File: src/rtl/rr_decoder_arbiter_pkg.sv
// Shared definitions for the round-robin decoder arbiter.
//   state_e        : arbiter FSM states (fixed encodings)
//   DefaultN       : default requester count
//   DefaultIdxW    : default select width, clog2(DefaultN)
package rr_decoder_arbiter_pkg;

  localparam int unsigned DefaultN    = 8;
  localparam int unsigned DefaultIdxW = 3;

  typedef enum logic [1:0] {
    StIdle  = 2'd0,
    StGrant = 2'd1,
    StGap   = 2'd2
  } state_e;

endpackage

File: src/rtl/rr_decoder_arbiter_pick.sv
// Combinational rotate-priority picker.
// Scans req starting at ptr and wrapping (ptr, ptr+1, ..., N-1, 0, ..., ptr-1).
//   req  in  N      request vector
//   ptr  in  IDX_W  highest-priority index
//   any  out 1      at least one request set
//   idx  out IDX_W  index of the first set request in scan order (0 when any=0)
module rr_pick
  import rr_decoder_arbiter_pkg::*;
#(
  parameter int unsigned N     = DefaultN,
  parameter int unsigned IDX_W = DefaultIdxW
) (
  input  logic [N-1:0]     req,
  input  logic [IDX_W-1:0] ptr,
  output logic             any,
  output logic [IDX_W-1:0] idx
);

  logic [IDX_W-1:0] cand;

  always_comb begin
    any  = 1'b0;
    idx  = '0;
    cand = '0;
    for (int unsigned i = 0; i < N; i++) begin
      // N == 2**IDX_W, so the IDX_W-bit add wraps modulo N for free.
      cand = ptr + IDX_W'(i);
      if (!any && req[cand]) begin
        any = 1'b1;
        idx = cand;
      end
    end
  end

endmodule

File: src/rtl/rr_decoder_arbiter.sv
// Round-robin arbiter sharing one 3-to-8 one-hot decoder among N requesters.
// A grant is held until done from the owner, the owner dropping its request, or
// the hold limit expiring; each release is followed by one dead cycle.
//   clk           in   1      clock, all state on rising edge
//   rst           in   1      synchronous active-high reset
//   req           in   N      level requests
//   done          in   N      release pulses; only the granted bit is honoured
//   grant_valid   out  1      decoder enable
//   grant_idx     out  IDX_W  decoder select (holds last value when not valid)
//   grant_onehot  out  N      one-hot of grant_idx when valid, else zero
//   timeout_evt   out  1      one-cycle pulse on forced release
module rr_decoder_arbiter
  import rr_decoder_arbiter_pkg::*;
#(
  parameter int unsigned N        = DefaultN,
  parameter int unsigned IDX_W    = DefaultIdxW,
  parameter int unsigned MAX_HOLD = 16,
  parameter int unsigned CNT_W    = 5
) (
  input  logic             clk,
  input  logic             rst,
  input  logic [N-1:0]     req,
  input  logic [N-1:0]     done,
  output logic             grant_valid,
  output logic [IDX_W-1:0] grant_idx,
  output logic [N-1:0]     grant_onehot,
  output logic             timeout_evt
);

  localparam bit HasTimeout = (MAX_HOLD != 0);
  // With no timeout the counter just saturates at all-ones and is never compared.
  localparam logic [CNT_W-1:0] HoldLast = HasTimeout ? CNT_W'(MAX_HOLD - 1) : '1;

  state_e           state_q, state_d;
  logic [IDX_W-1:0] ptr_q, ptr_d;
  logic [CNT_W-1:0] hold_q, hold_d;
  logic             valid_q, valid_d;
  logic [IDX_W-1:0] idx_q, idx_d;
  logic [N-1:0]     onehot_q, onehot_d;
  logic             timeout_q, timeout_d;

  logic             pick_any;
  logic [IDX_W-1:0] pick_idx;
  logic             rel_done, rel_drop, rel_to;

  rr_pick #(
    .N     (N),
    .IDX_W (IDX_W)
  ) u_pick (
    .req (req),
    .ptr (ptr_q),
    .any (pick_any),
    .idx (pick_idx)
  );

  always_comb begin
    state_d   = state_q;
    ptr_d     = ptr_q;
    hold_d    = hold_q;
    valid_d   = valid_q;
    idx_d     = idx_q;
    onehot_d  = onehot_q;
    timeout_d = 1'b0;

    rel_done = done[idx_q];
    rel_drop = !req[idx_q];
    rel_to   = HasTimeout && (hold_q == HoldLast);

    unique case (state_q)
      StIdle, StGap: begin
        if (pick_any) begin
          state_d  = StGrant;
          valid_d  = 1'b1;
          idx_d    = pick_idx;
          onehot_d = N'(1) << pick_idx;
          hold_d   = '0;
        end else begin
          state_d  = StIdle;
          valid_d  = 1'b0;
          onehot_d = '0;
        end
      end
      StGrant: begin
        if (rel_done || rel_drop || rel_to) begin
          state_d   = StGap;
          valid_d   = 1'b0;
          onehot_d  = '0;
          ptr_d     = idx_q + 1'b1;
          // A voluntary release on the limit edge is not reported as a timeout.
          timeout_d = rel_to && !rel_done && !rel_drop;
        end else if (hold_q != HoldLast) begin
          hold_d = hold_q + 1'b1;
        end
      end
      default: begin
        state_d  = StIdle;
        valid_d  = 1'b0;
        onehot_d = '0;
      end
    endcase
  end

  always_ff @(posedge clk) begin
    if (rst) begin
      state_q   <= StIdle;
      ptr_q     <= '0;
      hold_q    <= '0;
      valid_q   <= 1'b0;
      idx_q     <= '0;
      onehot_q  <= '0;
      timeout_q <= 1'b0;
    end else begin
      state_q   <= state_d;
      ptr_q     <= ptr_d;
      hold_q    <= hold_d;
      valid_q   <= valid_d;
      idx_q     <= idx_d;
      onehot_q  <= onehot_d;
      timeout_q <= timeout_d;
    end
  end

  assign grant_valid  = valid_q;
  assign grant_idx    = idx_q;
  assign grant_onehot = onehot_q;
  assign timeout_evt  = timeout_q;

endmodule
File: config.mk
export PLATFORM = asap7
export DESIGN_NAME = rr_decoder_arbiter
export DESIGN_NICKNAME = d
export VERILOG_FILES = /design/src/rtl/rr_decoder_arbiter_pkg.sv /design/src/rtl/rr_decoder_arbiter_pick.sv /design/src/rtl/rr_decoder_arbiter.sv
export SDC_FILE = /design/constraint.sdc
export NUM_CORES = 1
export LEC_CHECK = 0
export BUFFER_PORTS_ARGS = -buffer_cell BUFx2_ASAP7_75t_R
export CAP_MARGIN = 20
export CORE_AREA = 1 1 9.1 9.3
export CORNER = WC
export CTS_CLUSTER_DIAMETER = 40
export CTS_CLUSTER_SIZE = 30
export DETAILED_ROUTE_END_ITERATION = 10
export DIE_AREA = 0 0 10.1 10.3
export HOLD_SLACK_MARGIN = 8.0
export PLACE_DENSITY = 0.7
export SLEW_MARGIN = 20
export SYNTH_ARGS = -nofsm -noshare
export SYNTH_HDL_FRONTEND = slang
export SYNTH_SLANG_ARGS = --single-unit
File: constraint.sdc
# times in ps, capacitances in fF
create_clock -name clk -period 690 [get_ports clk]
set_clock_uncertainty 10 [all_clocks]
set_input_delay 34.5 -clock clk [delete_from_list [all_inputs] [get_ports clk]]
set_output_delay 34.5 -clock clk [all_outputs]
set_load 1 [all_outputs]
==> results of run 1 <==
## report_power, final
part	total [uW]	internal (uW)	switching, uW
sequential	50.5	42.8	7.62
combinational	204	98.0	106
clock	13.4	4.04	9.32
## cells by family after synthesis
logic type	Yosys count
xor gates and xnor gates	9
AOI/OAI and AO/OA	67
buffers and inverters	53
and+or+nand+nor	116
DFF	22
## flip-flops by register name, indices dropped and copies added, names as in the netlist
register and flops:
hold_q 5, timeout_evt 1, ptr_q 3, state_q 2, grant_onehot 8, grant_idx 3
## per-layer routing
metal,routed length [um],track usage [%],vias up
M7,0,0,-
M3,312,14.7,127
M5,4,0.755,0
M2,249,17.1,1326
M6,0,0,0
M4,57,2.51,7
M1,-,-,1007
## worst max-delay path, cell delays in order, from the launching register on
cell	delay (ps)
DFFHQNx2	107
BUFx3	74
NAND2x1	26
OA211x2	68
OR3x1	75
OA211x2	76
AO211x2	38
AO33x2	68
NAND2x1	37
OA211x2	47
## layout by cell type, fill, tap and decap left out, types with 3 or more instances in the layout
master	netlist	layout
AND2x2	10	10
AND3x1	15	15
AND4x1	7	7
AO211x2	3	3
AO21x1	10	10
AO32x1	7	7
AO33x2	3	3
AOI211x1	3	3
BUFx2	11	39
DFFHQNx1	22	21
INVx1	29	29
NAND2x1	17	17
NOR2x1	9	9
NOR3x1	14	14
OA211x2	25	25
OA21x2	5	5
OR3x1	29	29
OR4x1	6	6
XNOR2x2	7	7
## how the worst min path moves through the flow
stage / from / to / slack, ps / cells after the start
after global routing: rst / grant_idx[2]$_SDFFE_PP0P_ / 20 / 4
after detailed placement: rst / grant_idx[1]$_SDFFE_PP0P_ / 63 / 2
final: rst / grant_idx[2]$_SDFFE_PP0P_ / 22 / 4
after floorplan: rst / grant_idx[1]$_SDFFE_PP0P_ / 58 / 2
after global placement: rst / grant_idx[1]$_SDFFE_PP0P_ / 65 / 2
after CTS: rst / grant_idx[2]$_SDFFE_PP0P_ / 22 / 4
## cell type report
cell class,instances,area (um2)
flip-flops and latches,22,6.43
inverters,31,1.40
multi-input cells,192,21.4
clock inverters,1,0.0729
clock buffers,3,0.219
well taps,60,1.75
fillers,358,31.2
repair buffers,37,2.71
## through the flow
stage	worst slack, ps	hold slack (ps)	cells
after detailed placement	53.5	63.3	340
after CTS	46.8	21.9	346
after global routing	25.7	19.7	346
after global placement	60.7	64.8	340
after floorplan	94.0	57.8	267
final	38.8	22.2	346
## what timing repair did
action / CTS / global route
setup endpoints to repair: 0 / 0
hold endpoints to repair: 3 / 0
hold buffers: 2 / 0
==> flow_summary.ini, run 1 <==
[placed_design]
hpwl_um = 514
io_buffer_count = 30
gpl.final_weighted_congestion = 0.544
dpl_cell_area_um2 = 33.6

[power]
powerDensity_nw_per_um2 = 7880
p_leak_uw = 0.379
power_uw = 268
peakVddDrop_v = 0.00159

[logic_synthesis]
synth_cell_type_count = 37
synthTopCellsByArea = DFFHQNx1 (20%), OA211x2 (9.3%), OR3x1 (8.1%)
synth_area_leader_cell = DFFHQNx1
synth-main-ff-cell = DFFHQNx1
synth-simple-area-share_pct = 37.3
syn_inst = 267
synth_fa_ha_area_share_pct = 0
synth.top_cell.area_share_pct = 20.5
synth_area_um2 = 31.3
ys_async_sr_fraction_pct = 0
ys_seq_area_share_pct = 20.5
yosys_warnings = 1
synthesis.nets = 285
avgSynthCellArea_um2 = 0.117
ys_top_cells_by_count = INVx1 (29), OR3x1 (29), OA211x2 (25)
synth_xor_area_share_pct = 4.61
synth_compound_area_share_pct = 26.6
synth_comb_area_leader = simple AND/OR/NAND/NOR gates
ys_ff_latch = 22

[worst_setup_path]
critPathCaptureType = flop
worstPathRequired_ps = 733
startpoint_type = flop
critPathLaunch = ptr_q[1]$_SDFFE_PP0P_
worst-setup-path-type = flop to flop
reg2reg_depth = 9
crit_path_max_fanout = 25
reg2reg_from = ptr_q[1]$_SDFFE_PP0P_
worstPathArrival_ps = 694
reg2reg_slack_ps = 39
r2r_end = grant_idx[0]$_SDFFE_PP0P_
crit_end = grant_idx[0]$_SDFFE_PP0P_

[flow_run]
cap_violations = 0

[sta]
drv_slew = 0
period_needed_ps = 651
worst_slew_pin_slew_ps = 139
rsz0062_at_grt = false
finalHoldViolations = 0
max_freq_ghz = 1.54
setup_violations = 0
post-route-period-util_pct = 94.4
timing.max_slew.rel_slack_pct = 56.6
setup_tns_ps = 0

[drt]
drtIter0Drc = 76
drt-pass1-iter-count = 3
drt-total-wl_um = 624
vias_per_cell = 7.13
drtAntennaViolNets = 0
drc = 0
via_count = 2467
wl_per_cell_um = 1.80

[clock_network]
ctsRootBufferMaster = BUFx2
cts_setup_buffers = 0
clock_latency_ps = 72
post_cts_resized = 0
cts.sinks = 22
cts_buffer_depth = 2
h-tree-depth = 1
path_clk_slew_ps = 61
cts_tree = built
cts_buffers = 3

[min_path]
worst_hold_path_type = primary input to flop

[finish]
postLayoutCellArea_um2 = 34.0
layout.nets = 305
drive_gt1_share_pct = 37.4
insertedDiodeCount = 0
fin_util_pct = 52.2
area.growth.synth_to_final_pct = 8.66

[grt]
grt_pass1_wl_um = 1010
grt_pass1_vias = 2208
grt.overflow.total = 0
grt_util_all_layers_pct = 7.27
grt_max_degree = 26

[floorplanning]
rows = 30
io_pins = 31
die-area_um2 = 104
initial_core_util_pct = 48.0
die_w_um = 10.1
die_h_um = 10.3
core_um2 = 65.2

[run_status]
status = completed
No activity file was read; power rests on OpenSTA's default activity.
==> inputs of run 2 (changes only) <==
ABC_AREA = 1   (was not set)
CORE_AREA = 1 1 9.3 9.5   (was 1 1 9.1 9.3)
DIE_AREA = 0 0 10.3 10.5   (was 0 0 10.1 10.3)
PLACE_DENSITY = 0.71   (was 0.7)
==> flow_summary.ini, run 2 <==
[grt]
grt_pass1_wl_um = 1010
grt_max_degree = 20
grt_pass1_vias = 2298
gr-usage-m3_pct = 14.7
grt.overflow.total = 0
grt_util_all_layers_pct = 6.93
m4_usage_pct = 2.17
grtUsagem2_pct = 15.6
top_usage_layer = M2

[finish]
final_cell_mix = INVx1 (53), BUFx2 (38), NAND2x1 (37), AOI21x1 (36), NOR2x1 (35)
drive_gt1_share_pct = 26.7
layout_commonest_cell = INVx1
n_fill_cell = 408
layout.nets = 356
fin_util_pct = 54.0
final_cells = 399
largest_reg_flops = 8
insertedDiodeCount = 0
area.growth.synth_to_final_pct = 11.8

[placed_design]
pre_cts_ws_ps = 21.2
io_buffer_count = 30
hpwl_um = 498
dp.cells = 391
gpl.final_weighted_congestion = 0.558

[worst_setup_path]
reg2reg_slack_ps = 38
r2r_end = grant_idx[0]$_SDFFE_PP0P_
reg2reg_depth = 15
crit_path_max_fanout = 19
startpoint_type = flop
worst-setup-path-type = flop to flop
worstPathArrival_ps = 700
worstPathRequired_ps = 739
critPathCaptureType = flop
reg2reg_from = ptr_q[0]$_SDFFE_PP0P_

[clock_network]
h-tree-depth = 1
cts_tree = built
post_cts_resized = 0
clock_latency_ps = 72
cts_buffer_depth = 2
cts_buffers = 3
path_clk_slew_ps = 58
ctsRootBufferMaster = BUFx2
cts.sinks = 22

[min_path]
holdPathEnd = grant_onehot[2]$_SDFFE_PP0P_
holdPathStages = 3
worst_hold_path_type = primary input to flop
min_from = rst

[power]
p_sw_uw = 168
power.share.clock_pct = 4.3
combPwrFrac_pct = 79.4
seq_power_share_pct = 16.3
p_leak_uw = 0.408
peakVddDrop_v = 0.00151
power.internal_uw = 137
switching_share_pct = 54.9
powerDensity_nw_per_um2 = 8170

[drt]
drt-total-wl_um = 574
drt-pass1-iter-count = 4
m3WireLength_um = 290
wl_m4_um = 35
wl_per_cell_um = 1.44
drtIter0Drc = 10
vias_per_cell = 5.93
drt-m2-wl_um = 242
drc = 0
drtAntennaViolNets = 0
via_count = 2367

[sta]
worst_slew_pin_slew_ps = 113
timing.max_slew.rel_slack_pct = 64.7
setup_tns_ps = 0
drv_slew = 0
max_freq_ghz = 1.53
setup_ws_ps = 38.2
post-route-period-util_pct = 94.5
rsz0062_at_grt = false
setup_violations = 0
finalHoldViolations = 0
period_needed_ps = 652

[logic_synthesis]
synth_compound_area_share_pct = 27.4
synth_fa_ha_area_share_pct = 0
yosysMostFrequentCell = INVx1
ys_seq_area_share_pct = 19.2
ys_top_cells_by_count = INVx1 (53), NAND2x1 (37), AOI21x1 (36)
synth_area_um2 = 33.4
synth_area_leader_cell = DFFHQNx1
ys_ff_latch = 22
synth_comb_area_leader = simple AND/OR/NAND/NOR gates
synthesis.nets = 320
synth_cell_type_count = 29
synth.top_cell.area_share_pct = 19.2
syn_inst = 302
avgSynthCellArea_um2 = 0.111
synth_xor_area_share_pct = 3.84
ys_async_sr_fraction_pct = 0
synth-main-ff-cell = DFFHQNx1
synth-simple-area-share_pct = 38.2
synthTopCellsByArea = DFFHQNx1 (19%), AOI21x1 (13%), NAND2x1 (9.7%)
yosys_warnings = 1

[floorplanning]
rows = 31
die_h_um = 10.5
die-area_um2 = 108
io_pins = 31
initial_core_util_pct = 48.3
die_w_um = 10.3
core_um2 = 69.2

[run_status]
status = completed

[flow_run]
cap_violations = 0
[run 2: changes by cell type after synthesis, moves of 7 or more]
cell and change:
AO32x1 -7, NOR2x1 +26, OA211x2 -25, OA21x2 +10, BUFx2 -9, NOR3x1 -11
OAI21x1 +16, NAND3x1 +10, INVx1 +24, AND4x1 -7, BUFx3 -7, OR3x1 -18
AOI21x1 +34, NAND2x1 +20
[run 2: what timing repair did]
action | in CTS | in global routing
setup buffers | 0 | 3
setup endpoints to repair | 0 | 5
hold buffers | 1 | 0
hold endpoints to repair | 10 | 0
[run 2: layout make-up]
class                           instances  area, um2  share of cell area [%]
Clock inverter                          1     0.0729                   0.195
Clock buffer                            3      0.219                   0.586
Inverter                               57       2.62                    7.03
Multi-Input combinational cell        215       23.2                    62.1
Tap cell                               62       1.81                    4.84
Timing Repair Buffer                   39       3.02                    8.08
Sequential cell                        22       6.42                    17.2
[run 2: cell families (layout without fill, tap and decap cells)]
group                  Yosys count  after routing
buffers and inverters           65            100
XOR/XNOR                         8              8
flip-flops                      22             22
AO/OA/AOI/OAI                   82             82
AND/OR/NAND/NOR                125            125
[run 2: power groups by stage]
stage	logic (uW)	clock network, uW	registers, uW
2_1_floorplan	223	0	48.8
3_3_place_gp	240	0	51.4
3_5_place_dp	242	0	51.3
4_1_cts	242	13.3	49.9
5_1_grt	255	14.3	50.6
6_report	242	13.1	49.8
[run 2: how the worst max path moves through the flow]
| stage | start | endpoint | slack (ps) | depth (start not counted) |
|---|---|---|---|---|
| finish | ptr_q[0]$_SDFFE_PP0P_ | grant_idx[0]$_SDFFE_PP0P_ | 38 | 15 |
| global route | ptr_q[0]$_SDFFE_PP0P_ | grant_idx[0]$_SDFFE_PP0P_ | 5 | 15 |
| CTS | ptr_q[0]$_SDFFE_PP0P_ | hold_q[1]$_SDFFE_PP0P_ | 13 | 15 |
| detailed placement | ptr_q[0]$_SDFFE_PP0P_ | hold_q[1]$_SDFFE_PP0P_ | 21 | 15 |
| global placement | ptr_q[0]$_SDFFE_PP0P_ | hold_q[1]$_SDFFE_PP0P_ | 30 | 15 |
| floorplan | ptr_q[0]$_SDFFE_PP0P_ | hold_q[1]$_SDFFE_PP0P_ | 63 | 16 |
[run 2: layer usage]
metal | part of all wire [%] | vias to the layer above
M1 | - | 1027
M5 | 0.87 | 0
M2 | 42 | 1247
M3 | 51 | 80
M7 | 0 | -
M6 | 0 | 0
M4 | 6.1 | 13
[run 2: critical path, stage by stage, from the launching register on]
cell and delay, ps:
DFFHQNx1 91, BUFx6f 48, INVx3 42, NOR2x1 34
OAI21x1 41, AOI21x1 40, NOR2x2 30, NOR3x2 32
NAND3x2 40, NOR2x2 36, NAND2x1 26, OAI21x1 31
BUFx3 43, INVx1 21, OA21x2 36, OA21x2 32
[run 2: per-stage QoR]
stage	hold slack [ps]	area (um2)	total power (uW)
after floorplan	37.7	33.4	272
after global placement	69.5	36.7	291
after detailed placement	68.9	36.7	293
after CTS	17.9	37.1	305
after global routing	16.5	37.3	320
final	18.2	37.3	305
==> inputs of run 3 (changes only) <==
clock period = 810 ps   (was 690 ps; I/O delays follow)
==> flow_summary.ini, run 3 (synthesis gave the netlist of run 2 again) <==
[run_status]
status = completed

[clock_network]
cts.sinks = 22
cts_tree = built
clock_latency_ps = 72
cts_buffer_depth = 2
cts_buffers = 3
h-tree-depth = 1
path_clk_slew_ps = 60
cts_setup_buffers = 0
ctsRootBufferMaster = BUFx2

[sta]
drv_slew = 0
setup_violations = 0
period_needed_ps = 724
rsz0062_at_grt = false
post-route-period-util_pct = 89.3
worst_slew_pin_slew_ps = 175
finalHoldViolations = 0
max_freq_ghz = 1.38
whs_ps = 23.9
timing.max_slew.rel_slack_pct = 45.2
setup_tns_ps = 0

[power]
p_sw_uw = 144
power.internal_uw = 115
combPwrFrac_pct = 77.9
seq_power_share_pct = 17.7
power.share.clock_pct = 4.4
p_leak_uw = 0.396
switching_share_pct = 55.5
peakVddDrop_v = 0.00145
powerDensity_nw_per_um2 = 7030

[worst_setup_path]
worst-path-buf-inv = 2
critPathCaptureType = flop
slowest_stage = DFFHQNx1
reg2reg_slack_ps = 86
reg2reg_depth = 14
worst-setup-path-type = flop to flop
slowest_delay_ps = 147
r2r_end = hold_q[1]$_SDFFE_PP0P_
cp_top_family = simple AND/OR/NAND/NOR gates
startpoint_type = flop
critPathLaunch = ptr_q[0]$_SDFFE_PP0P_
crit_path_max_fanout = 11
worstPathArrival_ps = 767
cp_cell_sequence = INVx3 > NOR2x1 > OAI21x1 > AOI21x1 > NOR2x2 > NOR3x2 > NAND3x2 > NOR2x2 > NAND2x1 > OAI21x1 > NAND2x2 > INVx4 > OA21x2 > NOR2x2
cpMostUsedCell = NOR2x2
worstPathRequired_ps = 853
reg2reg_from = ptr_q[0]$_SDFFE_PP0P_

[finish]
area.growth.synth_to_final_pct = 10.2
largest_reg_flops = 8
layout.nets = 350
n_fill_cell = 420
drive_gt1_share_pct = 25.4
insertedDiodeCount = 0
layout_commonest_cell = INVx1
final_cell_mix = INVx1 (53), NAND2x1 (37), AOI21x1 (36), NOR2x1 (35), BUFx2 (35)

[drt]
drtIter0Drc = 29
drtAntennaViolNets = 0
wl_per_cell_um = 1.47
vias_per_cell = 5.93
drc = 0
via_count = 2329
drt-total-wl_um = 577
drt-pass1-iter-count = 2

[min_path]
holdPathStages = 3
holdPathEnd = grant_onehot[6]$_SDFFE_PP0P_
worst_hold_path_type = primary input to flop
min_from = rst

[floorplanning]
die-area_um2 = 108
rows = 31
die_h_um = 10.5
io_pins = 31
die_w_um = 10.3
initial_core_util_pct = 48.3
core_um2 = 69.2

[placed_design]
hpwl_um = 504
io_buffer_count = 30
gpl.final_weighted_congestion = 0.550

[grt]
grt_util_all_layers_pct = 6.89
grt_pass1_vias = 2252
grt_max_degree = 15
grt.overflow.total = 0
grt_pass1_wl_um = 991

[flow_run]
cap_violations = 0
## run 3: per-stage QoR
step                      total power (uW)  utilization [%]  instance area (um2)  std cells  setup slack, ps
after floorplan                        232                -                 33.4        302              183
after global placement                 247             52.7                 36.4        388              104
after detailed placement               249             52.7                 36.4        388             94.6
after CTS                              260             53.2                 36.8        393             86.4
after global routing                   271             53.2                 36.8        393             56.6
final                                  259             53.2                 36.8        393             86.3
## run 3: power by group through the flow
stage | combinational [uW] | sequential, uW | clock, uW
finish | 201 | 45.9 | 11.3
global route | 212 | 46.6 | 12.3
CTS | 202 | 46.0 | 11.6
detailed placement | 202 | 47.1 | 0
global placement | 200 | 47.2 | 0
floorplan | 190 | 41.6 | 0
## run 3: final cells by class
cell class	instances	area (um2)	share of cell area, %
clock buffer	3	0.219	0.594
inverter	57	2.62	7.13
multi-input combinational	215	23.2	63.0
sequential	22	6.42	17.4
timing repair buffer	33	2.48	6.74
tap	62	1.81	4.91
clock inverter	1	0.0729	0.198
## run 3: worst min-delay path, cell delays in order
cell and delay (ps):
BUFx2 19, BUFx2 53, AOI21x1 23
## run 3: worst max-delay path by stage
stage	to	slack [ps]	cells after the start
2_1_floorplan	hold_q[1]$_SDFFE_PP0P_	183	16
3_3_place_gp	hold_q[1]$_SDFFE_PP0P_	104	15
3_5_place_dp	hold_q[3]$_SDFFE_PP0P_	95	14
4_1_cts	hold_q[3]$_SDFFE_PP0P_	86	14
5_1_grt	hold_q[3]$_SDFFE_PP0P_	57	14
6_report	hold_q[1]$_SDFFE_PP0P_	86	14
## run 3: repair_timing
item | 4_1_cts | 5_1_grt
gates resized for setup | 0 | 0
hold endpoints to repair | 10 | 0
hold buffers | 1 | 0
## run 3: layer usage
| layer | wire length [um] | global-route usage [%] |
|---|---|---|
| M2 | 248 | 15.7 |
| M3 | 283 | 14.2 |
| M4 | 39 | 2.24 |
| M5 | 6 | 1.09 |
| M6 | 0 | 0 |
| M7 | 0 | 0 |
